===== src/rtl/sm3_msg_arb_pkg.sv =====
// Shared types and constants for the SM3 multi-requester message arbiter.
package sm3_arb_pkg;

  localparam int SM3_DGST_W  = 256;
  localparam int ARB_MAX_REQ = 4;
  localparam int GNT_W       = 2;

  typedef enum logic [1:0] {
    IDLE     = 2'd0,
    MSG      = 2'd1,
    WAIT_RES = 2'd2,
    RESP     = 2'd3
  } arb_st_e;

endpackage


===== src/rtl/sm3_msg_arb_if.sv =====
// Requester-side and core-side signal bundle of the SM3 message arbiter.
// master: the arbiter's view; slave: the surrounding requesters and core.
interface sm3_msg_arb_if import sm3_arb_pkg::*; #(
  parameter int REQ_NUM = 2,
  parameter int DW      = 32,
  parameter int BW      = DW / 8
);

  logic [REQ_NUM-1:0]    req_vld;
  logic [REQ_NUM*DW-1:0] req_d;
  logic [REQ_NUM*BW-1:0] req_vld_byte;
  logic [REQ_NUM-1:0]    req_lst;
  logic [REQ_NUM-1:0]    req_rdy;
  logic [REQ_NUM-1:0]    res_vld;
  logic [SM3_DGST_W-1:0] res;

  logic [DW-1:0]         msg_inpt_d;
  logic [BW-1:0]         msg_inpt_vld_byte;
  logic                  msg_inpt_vld;
  logic                  msg_inpt_lst;
  logic                  msg_inpt_rdy;
  logic                  cmprss_otpt_vld;
  logic [SM3_DGST_W-1:0] cmprss_otpt_res;

  modport master (
    input  req_vld, req_d, req_vld_byte, req_lst,
    input  msg_inpt_rdy, cmprss_otpt_vld, cmprss_otpt_res,
    output req_rdy, res_vld, res,
    output msg_inpt_d, msg_inpt_vld_byte, msg_inpt_vld, msg_inpt_lst
  );

  modport slave (
    output req_vld, req_d, req_vld_byte, req_lst,
    output msg_inpt_rdy, cmprss_otpt_vld, cmprss_otpt_res,
    input  req_rdy, res_vld, res,
    input  msg_inpt_d, msg_inpt_vld_byte, msg_inpt_vld, msg_inpt_lst
  );

endinterface


===== src/rtl/sm3_msg_arb_pick.sv =====
// Combinational winner select: first asserted request found when scanning
// upward from the start index, wrapping at REQ_NUM.
module sm3_arb_pick import sm3_arb_pkg::*; #(
  parameter int REQ_NUM = 2
) (
  input  logic [REQ_NUM-1:0] req,
  input  logic [GNT_W-1:0]   start,
  output logic [GNT_W-1:0]   win,
  output logic               any
);

  int sidx;

  // rotating scan; the first hit wins and later hits are masked by any
  always_comb begin
    win  = '0;
    any  = 1'b0;
    sidx = 0;
    for (int i = 0; i < REQ_NUM; i++) begin
      sidx = int'(start) + i;
      if (sidx >= REQ_NUM) sidx = sidx - REQ_NUM;
      for (int j = 0; j < REQ_NUM; j++) begin
        if (!any && (j == sidx) && req[j]) begin
          win = GNT_W'(j);
          any = 1'b1;
        end
      end
    end
  end

endmodule


===== src/rtl/sm3_msg_arb.sv =====
// SM3 message arbiter: grants one of REQ_NUM requesters for a whole message,
// forwards its words to the core, waits for the digest and pulses it back
// to the owner.
// SM3_ARB_RR_EN : round-robin arbitration (otherwise fixed priority, index 0 highest).
// SM3_INPT_DW_64: 64-bit message words (otherwise 32-bit).
module sm3_msg_arb import sm3_arb_pkg::*; #(
  parameter int REQ_NUM = 2,
`ifdef SM3_INPT_DW_64
  parameter int DW      = 64,
`else
  parameter int DW      = 32,
`endif
  parameter int BW      = DW / 8
) (
  input  logic             clk,
  input  logic             rst,
  sm3_msg_arb_if.master    bus,
  output logic [GNT_W-1:0] gnt_id,
  output logic             busy
);

  arb_st_e               state_q, state_d;
  logic [GNT_W-1:0]      gnt_q;
  logic [GNT_W-1:0]      pick_start;
  logic [GNT_W-1:0]      pick_win;
  logic                  pick_any;
  logic [SM3_DGST_W-1:0] res_q;

`ifdef SM3_ARB_RR_EN
  logic [GNT_W-1:0]      last_gnt_q;

  assign pick_start = (last_gnt_q == GNT_W'(REQ_NUM - 1)) ? '0 : last_gnt_q + 1'b1;
`else
  assign pick_start = '0;
`endif

  sm3_arb_pick #(.REQ_NUM(REQ_NUM)) u_pick (
    .req   (bus.req_vld),
    .start (pick_start),
    .win   (pick_win),
    .any   (pick_any)
  );

  // state register
  always_ff @(posedge clk) begin
    if (rst) state_q <= IDLE;
    else     state_q <= state_d;
  end

  // grant owner (and round-robin pointer) captured when leaving IDLE
  always_ff @(posedge clk) begin
    if (rst) begin
      gnt_q      <= '0;
`ifdef SM3_ARB_RR_EN
      last_gnt_q <= GNT_W'(REQ_NUM - 1);
`endif
    end else if (state_q == IDLE && pick_any) begin
      gnt_q      <= pick_win;
`ifdef SM3_ARB_RR_EN
      last_gnt_q <= pick_win;
`endif
    end
  end

  // digest capture; stray digests outside WAIT_RES leave res untouched
  always_ff @(posedge clk) begin
    if (rst)                                         res_q <= '0;
    else if (state_q == WAIT_RES && bus.cmprss_otpt_vld) res_q <= bus.cmprss_otpt_res;
  end

  // next state, owner routing onto the core port and result pulse
  always_comb begin
    state_d               = state_q;
    bus.msg_inpt_d        = '0;
    bus.msg_inpt_vld_byte = '0;
    bus.msg_inpt_vld      = 1'b0;
    bus.msg_inpt_lst      = 1'b0;
    bus.req_rdy           = '0;
    bus.res_vld           = '0;
    case (state_q)
      IDLE: begin
        if (pick_any) state_d = MSG;
      end
      MSG: begin
        for (int k = 0; k < REQ_NUM; k++) begin
          if (GNT_W'(k) == gnt_q) begin
            bus.msg_inpt_d        = bus.req_d[k*DW +: DW];
            bus.msg_inpt_vld_byte = bus.req_vld_byte[k*BW +: BW];
            bus.msg_inpt_vld      = bus.req_vld[k];
            bus.msg_inpt_lst      = bus.req_lst[k];
            bus.req_rdy[k]        = bus.msg_inpt_rdy;
          end
        end
        if (bus.msg_inpt_vld && bus.msg_inpt_rdy && bus.msg_inpt_lst) state_d = WAIT_RES;
      end
      WAIT_RES: begin
        if (bus.cmprss_otpt_vld) state_d = RESP;
      end
      RESP: begin
        for (int k = 0; k < REQ_NUM; k++) begin
          if (GNT_W'(k) == gnt_q) bus.res_vld[k] = 1'b1;
        end
        state_d = IDLE;
      end
      default: state_d = IDLE;
    endcase
  end

  assign bus.res = res_q;
  assign gnt_id  = gnt_q;
  assign busy    = (state_q == MSG) || (state_q == WAIT_RES);

endmodule

===== src/flat_wrapper.sv =====
// flat-port wrapper written by rule: the top's interface ports become plain ports
module sm3_msg_arb_flat import sm3_arb_pkg::*;
#(
  parameter int REQ_NUM = 2,

  parameter int DW      = 32,

  parameter int BW      = DW / 8
)
  (clk, rst, gnt_id, busy, bus_req_vld, bus_req_d, bus_req_vld_byte, bus_req_lst, bus_msg_inpt_rdy, bus_cmprss_otpt_vld, bus_cmprss_otpt_res, bus_req_rdy, bus_res_vld, bus_res, bus_msg_inpt_d, bus_msg_inpt_vld_byte, bus_msg_inpt_vld, bus_msg_inpt_lst);
  sm3_msg_arb_if #(.REQ_NUM(REQ_NUM), .DW(DW), .BW(BW)) bus_i ();
  input  logic clk;
  input  logic rst;
  output logic [GNT_W-1:0] gnt_id;
  output logic busy;
  input wire logic [$bits(bus_i.req_vld)-1:0] bus_req_vld;
  input wire logic [$bits(bus_i.req_d)-1:0] bus_req_d;
  input wire logic [$bits(bus_i.req_vld_byte)-1:0] bus_req_vld_byte;
  input wire logic [$bits(bus_i.req_lst)-1:0] bus_req_lst;
  input wire logic [$bits(bus_i.msg_inpt_rdy)-1:0] bus_msg_inpt_rdy;
  input wire logic [$bits(bus_i.cmprss_otpt_vld)-1:0] bus_cmprss_otpt_vld;
  input wire logic [$bits(bus_i.cmprss_otpt_res)-1:0] bus_cmprss_otpt_res;
  output wire logic [$bits(bus_i.req_rdy)-1:0] bus_req_rdy;
  output wire logic [$bits(bus_i.res_vld)-1:0] bus_res_vld;
  output wire logic [$bits(bus_i.res)-1:0] bus_res;
  output wire logic [$bits(bus_i.msg_inpt_d)-1:0] bus_msg_inpt_d;
  output wire logic [$bits(bus_i.msg_inpt_vld_byte)-1:0] bus_msg_inpt_vld_byte;
  output wire logic [$bits(bus_i.msg_inpt_vld)-1:0] bus_msg_inpt_vld;
  output wire logic [$bits(bus_i.msg_inpt_lst)-1:0] bus_msg_inpt_lst;
  assign bus_i.req_vld = bus_req_vld;
  assign bus_i.req_d = bus_req_d;
  assign bus_i.req_vld_byte = bus_req_vld_byte;
  assign bus_i.req_lst = bus_req_lst;
  assign bus_i.msg_inpt_rdy = bus_msg_inpt_rdy;
  assign bus_i.cmprss_otpt_vld = bus_cmprss_otpt_vld;
  assign bus_i.cmprss_otpt_res = bus_cmprss_otpt_res;
  assign bus_req_rdy = bus_i.req_rdy;
  assign bus_res_vld = bus_i.res_vld;
  assign bus_res = bus_i.res;
  assign bus_msg_inpt_d = bus_i.msg_inpt_d;
  assign bus_msg_inpt_vld_byte = bus_i.msg_inpt_vld_byte;
  assign bus_msg_inpt_vld = bus_i.msg_inpt_vld;
  assign bus_msg_inpt_lst = bus_i.msg_inpt_lst;
  sm3_msg_arb #(.REQ_NUM(REQ_NUM), .DW(DW), .BW(BW)) u_core (.clk(clk), .rst(rst), .bus(bus_i), .gnt_id(gnt_id), .busy(busy));
endmodule

===== config.mk =====
export PLATFORM = ihp-sg13g2
export DESIGN_NAME = sm3_msg_arb_flat
export DESIGN_NICKNAME = d
export VERILOG_FILES = /design/src/rtl/sm3_msg_arb_pkg.sv /design/src/rtl/sm3_msg_arb_if.sv /design/src/rtl/sm3_msg_arb_pick.sv /design/src/rtl/sm3_msg_arb.sv /design/src/flat_wrapper.sv
export SDC_FILE = /design/constraint.sdc
export NUM_CORES = 1
export LEC_CHECK = 0
export BUFFER_PORTS_ARGS = -buffer_cell sg13g2_buf_1
export CAP_MARGIN = 20
export CORE_AREA = 20 20 247 250
export DETAILED_ROUTE_END_ITERATION = 8
export DIE_AREA = 0 0 267 270
export PLACE_DENSITY = 0.78
export SYNTH_ARGS = -nofsm -noshare
export SYNTH_HDL_FRONTEND = slang
export SYNTH_SLANG_ARGS = --single-unit
export TNS_END_PERCENT = 20

===== constraint.sdc =====
create_clock -name clk -period 1 [get_ports clk]
set_input_delay 0.1 -clock clk [delete_from_list [all_inputs] [get_ports clk]]
set_output_delay 0.1 -clock clk [all_outputs]
set_load 0.01 [all_outputs]

== Yosys cells after proc, flatten, opt, wreduce, memory -nomap -nowiden ==
Index checks and enable logic that the tools add are counted.
Operators by class
  equal/unequal tests: 7
  muxes and demuxes: 27
  reductions and logical operators: 10
Operators by type and width (number)
  $mux W32: 3
  $mux W1: 15
  $mux W4: 3
  $mux W2: 5
  $pmux W2 S4: 1
  $logic_and A1 B1 Y1: 5
  $eq A2 B2 Y1 const B: 2
  $logic_not A2 Y1: 2
  $ne A2 B1 Y1 const B: 2
  $reduce_and A3 Y1: 1
  $eq A1 B2 Y1 const A: 1
  $eq A2 B1 Y1 const B: 1
  $ne A2 B2 Y1 const B: 1
  $logic_not A1 Y1: 1
  $logic_or A1 B1 Y1: 1
Storage, ports and cells
  flip-flop bits (word level): 260
  input port bits: 336
  output and inout bits: 301
  logic and storage cells: 47

== Depth between registers and ports, before layout ==
Gate-level depths: netlist (run 1).
  depth after elaboration: 8
  gate-level depth with buffers: 7
  depth with buffers taken out: 3

== Modules after synthesis ==
A second synthesis (run 1) with hierarchy kept.
Second synthesis, totals
  cell total of the unflattened synthesis: 1280
  area total of the unflattened synthesis: 24294.8 um2
Modules (own cells, without submodules)
  sm3_msg_arb: instances 1, cells each 1274, area an instance 24238.6 um2, seq. area each 12737.1 um2
  sm3_arb_pick: instances 1, cells each 6, area an instance 56.2 um2, seq. area each 0.0 um2

== Least setup slack after synthesis (run 1) ==
No wires, ideal clock.
  path type: register -> register
  start point: reg u_core.state_q[0]
  end point: reg u_core.res_q[0], in the netlist u_core.bus.res[0]
  library setup time: 0.124 ns
  data arrival time: 0.875 ns
  data required time: 0.876 ns
  setup slack: 0.001 ns
  cell stages (with the launch flop): 8
  buffers on the path: 4
  clock period less this slack: 0.999 ns
  cells stage by stage: dfrbpq_1 -> buf_8 -> nand3b_1 -> buf_8 -> buf_16 -> buf_16 -> mux2_1 -> nor2b_1
Between the ends
  longest elaborated chain between the ends: 2
Ends and longest elaborated chain
  start, declared: line sm3_msg_arb.sv:22  | arb_st_e state_q, state_d;
  start signal, assigned: line sm3_msg_arb.sv:47  | else state_q <= state_d;
  $eq A2 B2 Y1: line sm3_msg_arb.sv:68  | else if (state_q == WAIT_RES && bus.cmprss_otpt_vld) res_q <= bus.cmprss_otpt_res;
  $logic_and A1 B1 Y1: line sm3_msg_arb.sv:68
  end signal, assigned: line sm3_msg_arb.sv:68
  end, declared: line sm3_msg_arb.sv:27  | logic [SM3_DGST_W-1:0] res_q;
Every way passes these cells.
A chain may end at the register's enable or synchronous reset.

== Final worst setup path (run 1) ==
  start point: reg u_core.state_q[1]
  end point: out bus_msg_inpt_d[1]
Between the ends
  longest elaborated chain between the ends: 2
Ends and longest elaborated chain
  $eq A2 B1 Y1: line sm3_msg_arb.sv:80  | case (state_q)
  $mux W32: line sm3_msg_arb.sv:80
  end, declared: line flat_wrapper.sv:26  | output wire logic [$bits(bus_i.msg_inpt_d)-1:0] bus_msg_inpt_d;
Every way passes these cells.

==> impl_metrics.py, run 1 <==
metrics = {
    "logic_synthesis": {
        "syn_area_sq_um": 22430,
        "ys_seq_elements": 259,
        "postSynthCellCount": 987,
        "synth_top_cell_area_share": 0.5656,
        "yosys.cell_types.count": 24,
        "ys_top_cells_by_area": "dfrbpq_1 (57%), mux2_1 (21%), nor2b_1 (10%)",
        "syn_area_per_cell_sq_um": 22.73,
        "yosysTopAreaCell": "dfrbpq_1",
        "ys_seq_area_frac": 0.5656,
        "yosysWarnings": 1,
    },
    "layout": {
        "antenna_cells": 0,
        "drive_above_1_share": 0.1624,
        "fillers": 2370,
        "fin_util": 0.6479,
        "area_growth_pct": 48.42,
        "nets": 2343,
    },
    "floorplanning": {
        "dieArea_sq_um": 72090,
        "core_area_sq_um": 51380,
        "die_width_um": 267,
        "placementRows": 60,
        "start_util": 0.4365,
        "chipHeight_um": 270,
        "nWellTaps": 0,
        "num_io_pins": 637,
    },
    "cts": {
        "ctsRootBufferMaster": "buf_8",
        "numCtsBuffers": 42,
        "htree_levels": 3,
        "insertion_delay_ps": 300,
        "cts_tree": "built",
        "path_clk_slew_ps": 30,
        "clock_path_buffers": 3,
        "cts_num_sinks": 259,
    },
    "timing": {
        "setup_slack_ps": -166.1,
        "final_max_slew_viol_count": 0,
        "rsz0062_at_grt": "true",
        "relSlewSlack": 0.8986,
        "setup_violations": 271,
        "finalHoldViolCount": 0,
        "skew_ps": 8.754,
        "fmax_mhz": 857.6,
        "drv_fanout": 0,
        "fin_crit_ps": 1166,
        "worstMarginPinSlew_ps": 254.3,
        "period_share": 1.166,
        "fin_setup_tns_ps": -12780,
    },
    "power": {
        "power_density_nw_per_um2": 781.4,
        "fin_total_pwr_mw": 26.01,
        "ir_worst_vdd_v": 0.01195,
        "leakagePower_nw": 1410,
    },
    "placement": {
        "place_hpwl_mm": 51.24,
        "gp_congestion": 0.6581,
        "portBuffers": 635,
    },
    "setup_path": {
        "worst_setup_path_end_kind": "primary output",
        "cp.required_ps": 900,
        "worstPathMaxFanout": 8,
        "ff2ff_setup_slack_ps": -100,
        "path_cells": "buf_8 > nand2b_2 > buf_8 > buf_16 > a21oi_2 > buf_2",
        "crit_buf_inv": 4,
        "cpPeakStageDelay_ps": 190,
        "r2r_cells": 7,
        "cp.arrival_ps": 1070,
        "r2r-start": "u_core.state_q[0]",
        "crit_type": "reg2out",
        "cpMostUsedCell": "buf_8",
        "rr_endpoint": "u_core.bus.res[31]",
        "cp_top_family": "buffers and inverters",
        "cp-start-kind": "flop",
        "worst_path_max_delay_cell": "dfrbpq_2",
    },
    "route": {
        "drtIter0Drc": 451,
        "wl_per_cell_um": 31.50,
        "vias": 10114,
        "wl_metal2_mm": 34.75,
        "firstDrtPassIters": 5,
        "drtAntennaViolNets": 0,
        "routed-wl-metal4_mm": 1.549,
        "via_per_inst": 5.024,
        "drc": 0,
        "dr_wl_metal3_mm": 27.11,
        "wirelength_mm": 63.42,
    },
    "grt": {
        "grt_overflow": 0,
        "track_usage": 0.1087,
        "grt_max_degree": 9,
        "grt_pass1_vias": 10755,
        "grt_pass1_wl_mm": 87.92,
        "antenna_found_initial": 0,
    },
    "outcome": {
        "status": "finished, violations left",
        "violations": "setup timing",
    },
    "min_path": {
        "hp-class": "in2reg",
        "worstHoldStart": "bus_req_vld[1]",
        "hold_depth": 3,
        "min_to": "u_core.gnt_id[0]",
    },
    "flow_run": {
        "drv_cap": 0,
    },
}
==> layer usage <==
| layer | global-route usage | vias to the layer above | part of all wire |
|---|---|---|---|
| Metal5 | 0 | - | 0.00017 |
| Metal4 | 0.002589 | 2 | 0.024 |
| Metal3 | 0.1715 | 197 | 0.43 |
| Metal2 | 0.2719 | 4626 | 0.55 |
| Metal1 | - | 5289 | - |
==> repair_timing <==
item,4_1_cts,5_1_grt
setup endpoints to repair,255,302
hold buffers,1,0
gates resized for setup,206,121
setup buffers,10,7
endpoints found under the hold margin,1,0
==> cell families after synthesis <==
kind of cell | after synthesis | share of synthesized area
other | 2 | 0.0006471
XOR/XNOR | 1 | 0.0006471
multiplexers | 256 | 0.2071
AO/OA/AOI/OAI | 42 | 0.01739
AND/OR/NAND/NOR | 349 | 0.1351
buffers and inverters | 78 | 0.07353
flip-flops | 259 | 0.5656
==> worst max path at each step <==
| stage | slack [ps] | depth (start not counted) | start | to |
|---|---|---|---|---|
| after floorplan | 0.7 | 7 | u_core.state_q[0] | u_core.bus.res[0] |
| after global placement | -30 | 6 | u_core.state_q[0] | u_core.bus.res[81] |
| after detailed placement | -70 | 6 | u_core.state_q[0] | u_core.bus.res[225] |
| after CTS | -210 | 6 | u_core.state_q[1] | bus_msg_inpt_lst |
| after global routing | -240 | 6 | u_core.state_q[1] | bus_msg_inpt_d[1] |
| final | -170 | 6 | u_core.state_q[1] | bus_msg_inpt_d[1] |
==> cell usage in the layout, fill, tap and decap left out, types with 2 or more instances in the layout <==
cell	instances
a21oi_1	3
nor2b_1	168
buf_1	649
a21oi_2	36
mux2_1	256
nor3_1	3
nand2_2	2
buf_16	78
buf_2	58
tiehi	259
buf_8	50
nand2_1	76
dfrbpq_1	256
nor2_1	3
inv_1	2
nor2b_2	89
nand3b_1	2
dfrbpq_2	3
buf_4	7
==> cell usage after synthesis <==
cell type    n
dfrbpq_1   259
nor2b_1    257
mux2_1     256
nand2_1     78
buf_1       42
a21oi_1     39
buf_16      27
nor2_1       4
nor3_1       4
buf_8        3
inv_1        3
buf_2        2
nand3b_1     2
a21o_1       1
a221oi_1     1
buf_4        1
nand2b_1     1
nand3_1      1
o21ai_1      1
or2_1        1
or4_1        1
tiehi        1
tielo        1
xor2_1       1
==> worst register-to-register path: cells and delay by family, from the launching register on <==
family                 cells  stage delay, ps
buffers and inverters      4             390
AND/OR/NAND/NOR            2             250
flip-flops                 1             190
multiplexers               1             150
==> stage by stage <==
stage	hold WS [ps]	area [sq um]	setup WS, ps	instances
after global placement	322.0	28810	-33.36	1942
final	44.04	33290	-166.1	2013
after floorplan	186.1	24300	0.6523	1245
after detailed placement	316.1	28830	-68.05	1945
after global routing	14.58	33290	-244.7	2013
after CTS	2.456	32360	-206.1	2006
==> state kept, by name (all words and copies together) (netlist names) <==
signal and cells:
u_core.state_q 2, u_core.gnt_id 1, u_core.bus.res 256
==> cell type report <==
class / instances / area [sq um] / share of cell area
tie: 260 / 1887 / 0.05668
multi-input combinational: 648 / 8622 / 0.2590
timing repair buffer: 793 / 8000 / 0.2403
sequential: 259 / 12690 / 0.3813
inverter: 3 / 18.14 / 0.0005450
clock buffer: 50 / 2072 / 0.06224
==> where the power goes <==
| group | total (mW) | internal, mW | switching (mW) |
|---|---|---|---|
| sequential | 14.2 | 14.2 | 0.0451 |
| combinational | 2.03 | 1.05 | 0.981 |
| clock | 9.75 | 6.59 | 3.16 |
Power figures use the tool's default switching activity.
==> inputs of run 2 (changes only) <==
--- a/config.mk
+++ b/config.mk
@@ -7,9 +7,9 @@
 export LEC_CHECK = 0
 export BUFFER_PORTS_ARGS = -buffer_cell sg13g2_buf_1
 export CAP_MARGIN = 20
-export CORE_AREA = 20 20 247 250
+export CORE_AREA = 22 22 249 252
 export DETAILED_ROUTE_END_ITERATION = 8
-export DIE_AREA = 0 0 267 270
+export DIE_AREA = 0 0 271 274
 export PLACE_DENSITY = 0.78
 export SYNTH_ARGS = -nofsm -noshare
 export SYNTH_HDL_FRONTEND = slang
==> run 2 against run 1 <==
  * Power is essentially flat
  * Clock power grew 0.4%
  * Die area grew 3.0%
  * Final cell count is essentially flat
  * Largest power group unchanged
  * Highest routed layer unchanged
  * Sequential power is essentially flat
  * The flow still finishes with violations (setup timing)
  * Final area shrank 1.8%
  * Setup slack lost 18 ps
==> impl_metrics.py, run 2 (synthesis gave the netlist of run 1 again) <==
metrics = {
    "timing": {
        "drv_fanout": 0,
        "setup_slack_ps": -184.5,
        "fin_setup_tns_ps": -39240,
        "rsz0062_at_grt": "true",
        "relSlewSlack": 0.9040,
        "fin_crit_ps": 1184,
        "period_share": 1.184,
        "skew_ps": 6.517,
        "setup_violations": 297,
        "worstMarginPinSlew_ps": 240.7,
        "finalHoldViolCount": 0,
        "final_max_slew_viol_count": 0,
        "hold_ws_ps": 44.44,
        "fmax_mhz": 844.2,
    },
    "floorplanning": {
        "start_util": 0.4365,
        "placementRows": 60,
        "die_width_um": 271,
        "chipHeight_um": 274,
        "nWellTaps": 0,
        "dieArea_sq_um": 74250,
        "num_io_pins": 637,
        "core_area_sq_um": 51380,
    },
    "power": {
        "leakagePower_nw": 1427,
        "fin_total_pwr_mw": 26.04,
        "power_density_nw_per_um2": 796.2,
        "ir_worst_vdd_v": 0.01022,
    },
    "cts": {
        "numCtsBuffers": 42,
        "htree_levels": 3,
        "insertion_delay_ps": 310,
        "clock_path_buffers": 3,
        "cts_num_sinks": 259,
        "cts_tree": "built",
        "path_clk_slew_ps": 30,
        "ctsRootBufferMaster": "buf_8",
    },
    "setup_path": {
        "worstPathMaxFanout": 7,
        "worst_setup_path_end_kind": "flop",
        "r2r-start": "u_core.state_q[1]",
        "crit_type": "reg2reg",
        "cp.required_ps": 1180,
        "ff2ff_setup_slack_ps": -180,
        "rr_endpoint": "u_core.bus.res[58]",
        "startpoint": "u_core.state_q[1]",
        "crit_path_end": "u_core.bus.res[58]",
        "cp.arrival_ps": 1360,
        "r2r_cells": 8,
        "cp-start-kind": "flop",
    },
    "layout": {
        "largest_reg_flops": 256,
        "nets": 2345,
        "multi_input_area_sq_um": 8577,
        "final_cell_mix": "buf_1 (640), tiehi (259), mux2_1 (256), dfrbpq_1 (256), nor2b_1 (185)",
        "antenna_cells": 0,
        "drive_above_1_share": 0.1603,
        "fillers": 2433,
        "fin_util": 0.6364,
        "area_growth_pct": 45.79,
        "final_common_cell": "buf_1",
        "seq_area_sq_um": 12690,
    },
    "route": {
        "firstDrtPassIters": 4,
        "drtAntennaViolNets": 0,
        "via_per_inst": 5.048,
        "wl_per_cell_um": 32.58,
        "vias": 10172,
        "wirelength_mm": 65.66,
        "drc": 0,
        "drtIter0Drc": 510,
    },
    "flow_run": {
        "drv_cap": 0,
    },
    "grt": {
        "track_usage": 0.1105,
        "grt_pass1_vias": 10893,
        "grt_max_degree": 9,
        "grt_overflow": 0,
        "grt_pass1_wl_mm": 91.30,
        "antenna_found_initial": 0,
    },
    "outcome": {
        "status": "finished, violations left",
        "violations": "setup timing",
    },
    "placement": {
        "place_hpwl_mm": 53.41,
        "portBuffers": 635,
        "gp_congestion": 0.6748,
        "dp_worst_setup_slack_ps": -286.4,
    },
    "min_path": {
        "hp-class": "in2reg",
    },
}
[run 2: cell types whose count changed in the layout (fill, tap and decap cells not counted), sizes merged]
cell | previous run | this run
buf | 842 | 843
dlygate4sd3 | 1 | 2
[run 2: critical path, stage by stage, from the launching register on]
cell and delay (ps):
dfrbpq_2 190, buf_2 80, nand3b_1 130, buf_2 130
buf_16 90, buf_16 90, buf_8 80, mux2_1 150
nor2b_1 110
[run 2: what timing repair did]
item / in CTS / in global routing
gates resized for setup: 165 / 119
hold buffers: 2 / 0
gates cloned: 0 / 0
setup buffers: 16 / 6
pin swaps: 0 / 2
setup endpoints to repair: 288 / 301
hold endpoints to repair: 1 / 0
[run 2: final cells by class]
type / count / share of cell area
clock buffer: 50 / 0.06336
inverter: 3 / 0.0006658
multi-input combinational: 648 / 0.2623
sequential: 259 / 0.3881
tie: 260 / 0.05770
timing repair buffer: 795 / 0.2279
[run 2: how the worst min path moves through the flow]
stage	startpoint	endpoint	slack [ps]	cells after the start
after floorplan	bus_req_vld[0]	u_core.gnt_id[0]	190	1
after global placement	bus_req_vld[0]	u_core.gnt_id[0]	310	2
after detailed placement	bus_req_vld[0]	u_core.gnt_id[0]	320	2
after CTS	bus_cmprss_otpt_res[131]	u_core.bus.res[131]	20	3
after global routing	bus_cmprss_otpt_res[135]	u_core.bus.res[135]	1	3
final	bus_cmprss_otpt_res[126]	u_core.bus.res[126]	40	3
[run 2: through the flow]
stage | area [sq um] | std cells
2_1_floorplan | 24300 | 1245
3_3_place_gp | 28820 | 1942
3_5_place_dp | 28830 | 1944
4_1_cts | 31880 | 2012
5_1_grt | 32700 | 2015
6_report | 32700 | 2015
[run 2: metal layers]
layer   vias up  GRT usage  share of wire  wire length (um)
Metal2     4665     0.2696           0.53             34740
Metal5        -  0.0005569         0.0014                94
Metal4        4   0.005856          0.027              1802
Metal1     5284          -              -                 -
Metal3      219     0.1754           0.44             29020
[run 2: where the power goes]
group | switching, mW | internal (mW)
Clock | 3.20 | 6.59
Combinational | 0.989 | 1.03
Sequential | 0.0433 | 14.2
Total | 4.23 | 21.8
==> inputs of run 3 (changes only) <==
--- a/config.mk
+++ b/config.mk
@@ -7,10 +7,9 @@
 export LEC_CHECK = 0
 export BUFFER_PORTS_ARGS = -buffer_cell sg13g2_buf_1
 export CAP_MARGIN = 20
-export CORE_AREA = 22 22 249 252
+export CORE_AREA = 22 22 297 300
 export DETAILED_ROUTE_END_ITERATION = 8
-export DIE_AREA = 0 0 271 274
-export PLACE_DENSITY = 0.78
+export DIE_AREA = 0 0 319 322
 export SYNTH_ARGS = -nofsm -noshare
 export SYNTH_HDL_FRONTEND = slang
 export SYNTH_SLANG_ARGS = --single-unit
==> run 3 against run 2 <==
  * Critical path depth down 2
  * The flow still finishes with violations (setup timing)
  * Critical endpoint is now bus_req_rdy[0]
  * Register-to-register slack better by 30 ps
  * Clock power up 0.6%
  * Power up 0.70%
  * First-iteration DRC count down 4.7%
  * Non-clock buffer count up 37
==> impl_metrics.py, run 3 (synthesis gave the netlist of run 1 again) <==
metrics = {
    "timing": {
        "finalHoldViolCount": 0,
        "rsz0062_at_grt": "true",
        "hold_ws_ps": 37.26,
        "fmax_mhz": 855.0,
        "fin_crit_ps": 1170,
        "setup_slack_ps": -169.6,
        "period_share": 1.170,
        "drv_fanout": 0,
        "setup_violations": 294,
        "final_max_slew_viol_count": 0,
        "skew_ps": 4.323,
        "worstMarginPinSlew_ps": 207.9,
        "relSlewSlack": 0.9171,
    },
    "layout": {
        "final_cell_mix": "buf_1 (642), tiehi (259), mux2_1 (256), dfrbpq_1 (256), nor2b_1 (211)",
        "largest_reg_flops": 256,
        "area_growth_pct": 47.99,
        "final_common_cell": "buf_1",
        "nets": 2382,
        "final_cell_area_sq_um": 33200,
        "drive_above_1_share": 0.1433,
        "antenna_cells": 0,
        "fillers": 4447,
    },
    "placement": {
        "place_hpwl_mm": 54.43,
        "gp_congestion": 0.6565,
        "place_area_sq_um": 28870,
        "portBuffers": 635,
        "dp_worst_setup_slack_ps": -149.5,
    },
    "power": {
        "fin_total_pwr_mw": 26.22,
        "seq_power_share": 0.543,
        "clkPwrFrac": 0.376,
        "comb_power_share": 0.082,
        "ir_worst_vdd_v": 0.01520,
        "leakagePower_nw": 2901,
        "power_density_nw_per_um2": 789.9,
        "net-switching-power_mw": 4.302,
        "p_sw_frac": 0.1641,
        "p_int_mw": 21.92,
    },
    "setup_path": {
        "cp.required_ps": 900,
        "ff2ff_setup_slack_ps": -150,
        "startpoint": "u_core.state_q[1]",
        "cp-start-kind": "flop",
        "cp.arrival_ps": 1070,
        "r2r_cells": 7,
        "r2r-start": "u_core.state_q[1]",
        "crit_type": "reg2out",
        "worstPathMaxFanout": 8,
        "worst_setup_path_end_kind": "primary output",
    },
    "floorplanning": {
        "chipHeight_um": 322,
        "nWellTaps": 0,
        "core_area_sq_um": 75760,
        "num_io_pins": 637,
        "die_width_um": 319,
        "placementRows": 73,
        "dieArea_sq_um": 102700,
        "start_util": 0.2961,
    },
    "route": {
        "wirelength_mm": 65.45,
        "wl_per_cell_um": 31.90,
        "firstDrtPassIters": 4,
        "vias": 10127,
        "wl_metal2_mm": 34.48,
        "dr_wl_metal3_mm": 29.34,
        "drtAntennaViolNets": 0,
        "via_per_inst": 4.935,
        "drc": 0,
        "drtIter0Drc": 486,
        "routed-wl-metal4_mm": 1.599,
    },
    "cts": {
        "htree_levels": 3,
        "clock_path_buffers": 3,
        "numCtsBuffers": 42,
        "cts_tree": "built",
        "cts_num_sinks": 259,
        "path_clk_slew_ps": 30,
        "insertion_delay_ps": 320,
        "ctsRootBufferMaster": "buf_8",
    },
    "grt": {
        "grt_pass1_vias": 10976,
        "grt_pass1_wl_mm": 91.87,
        "track_usage": 0.08065,
        "antenna_found_initial": 0,
        "grt_overflow": 0,
        "grt_max_degree": 9,
    },
    "flow_run": {
        "drv_cap": 0,
    },
    "min_path": {
        "hp-class": "in2reg",
        "hold_depth": 2,
        "worstHoldStart": "bus_req_vld[0]",
    },
    "outcome": {
        "status": "finished, violations left",
        "violations": "setup timing",
    },
}
run 3: cell count changes in the layout (fill, tap and decap cells not counted), moves of 2 or more:
cell | previous run | this run
nand2_2 | 1 | 10
dlygate4sd3_1 | 2 | 47
nand2_1 | 77 | 68
buf_1 | 640 | 642
buf_4 | 24 | 20
nor2b_1 | 185 | 211
nor2b_2 | 72 | 46
buf_8 | 58 | 50
run 3: final timing paths:
check | to
hold / removal | u_core.gnt_id[0]
hold reg to reg | u_core.bus.res[22]
setup reg to reg | u_core.bus.res[79]
setup / recovery | bus_req_rdy[0]
run 3: metrics by stage:
step	std cells	utilization	setup TNS, ps
2_1_floorplan	1245	-	0
3_3_place_gp	1944	0.3811	-6339
3_5_place_dp	1944	0.3811	-12120
4_1_cts	2023	0.4270	-35010
5_1_grt	2052	0.4382	-52350
6_report	2052	0.4382	-28850
run 3: power groups by stage:
stage / Sequential (mW) / Clock, mW / Combinational (mW)
finish: 14.2 / 9.85 / 2.14
global route: 14.2 / 10.4 / 2.32
CTS: 14.2 / 10.0 / 1.97
detailed placement: 14.3 / 0 / 1.55
global placement: 14.3 / 0 / 1.53
floorplan: 14.3 / 0 / 0.787
run 3: layer usage:
| metal | part of all wire | vias up | GRT usage |
|---|---|---|---|
| Metal3 | 0.45 | 196 | 0.1331 |
| Metal5 | 0.00046 | - | 0 |
| Metal1 | - | 5360 | - |
| Metal4 | 0.024 | 2 | 0.001756 |
| Metal2 | 0.53 | 4569 | 0.1942 |
run 3: area by class of cell:
| class | count | area [sq um] | share of cell area |
|---|---|---|---|
| Clock buffer | 50 | 2072 | 0.06242 |
| Sequential cell | 259 | 12690 | 0.3824 |
| Timing Repair Buffer | 832 | 8009 | 0.2413 |
| Multi-Input combinational cell | 648 | 8506 | 0.2562 |
| Tie cell | 260 | 1887 | 0.05684 |
| Inverter | 3 | 29.03 | 0.0008745 |
run 3: what timing repair did:
| item | in CTS | in global routing |
|---|---|---|
| hold endpoints to repair | 22 | 25 |
| setup buffers | 8 | 4 |
| endpoints found under the setup margin | 226 | 302 |
| pin swaps | 3 | 3 |
| hold buffers | 22 | 25 |
| resized for setup | 167 | 72 |
run 3: worst max-delay path: stages, from the launching register on:
cell and delay (ps):
dfrbpq_2 190, buf_8 70, nand2b_2 110, buf_8 120
buf_8 90, nor3_2 70, buf_2 110
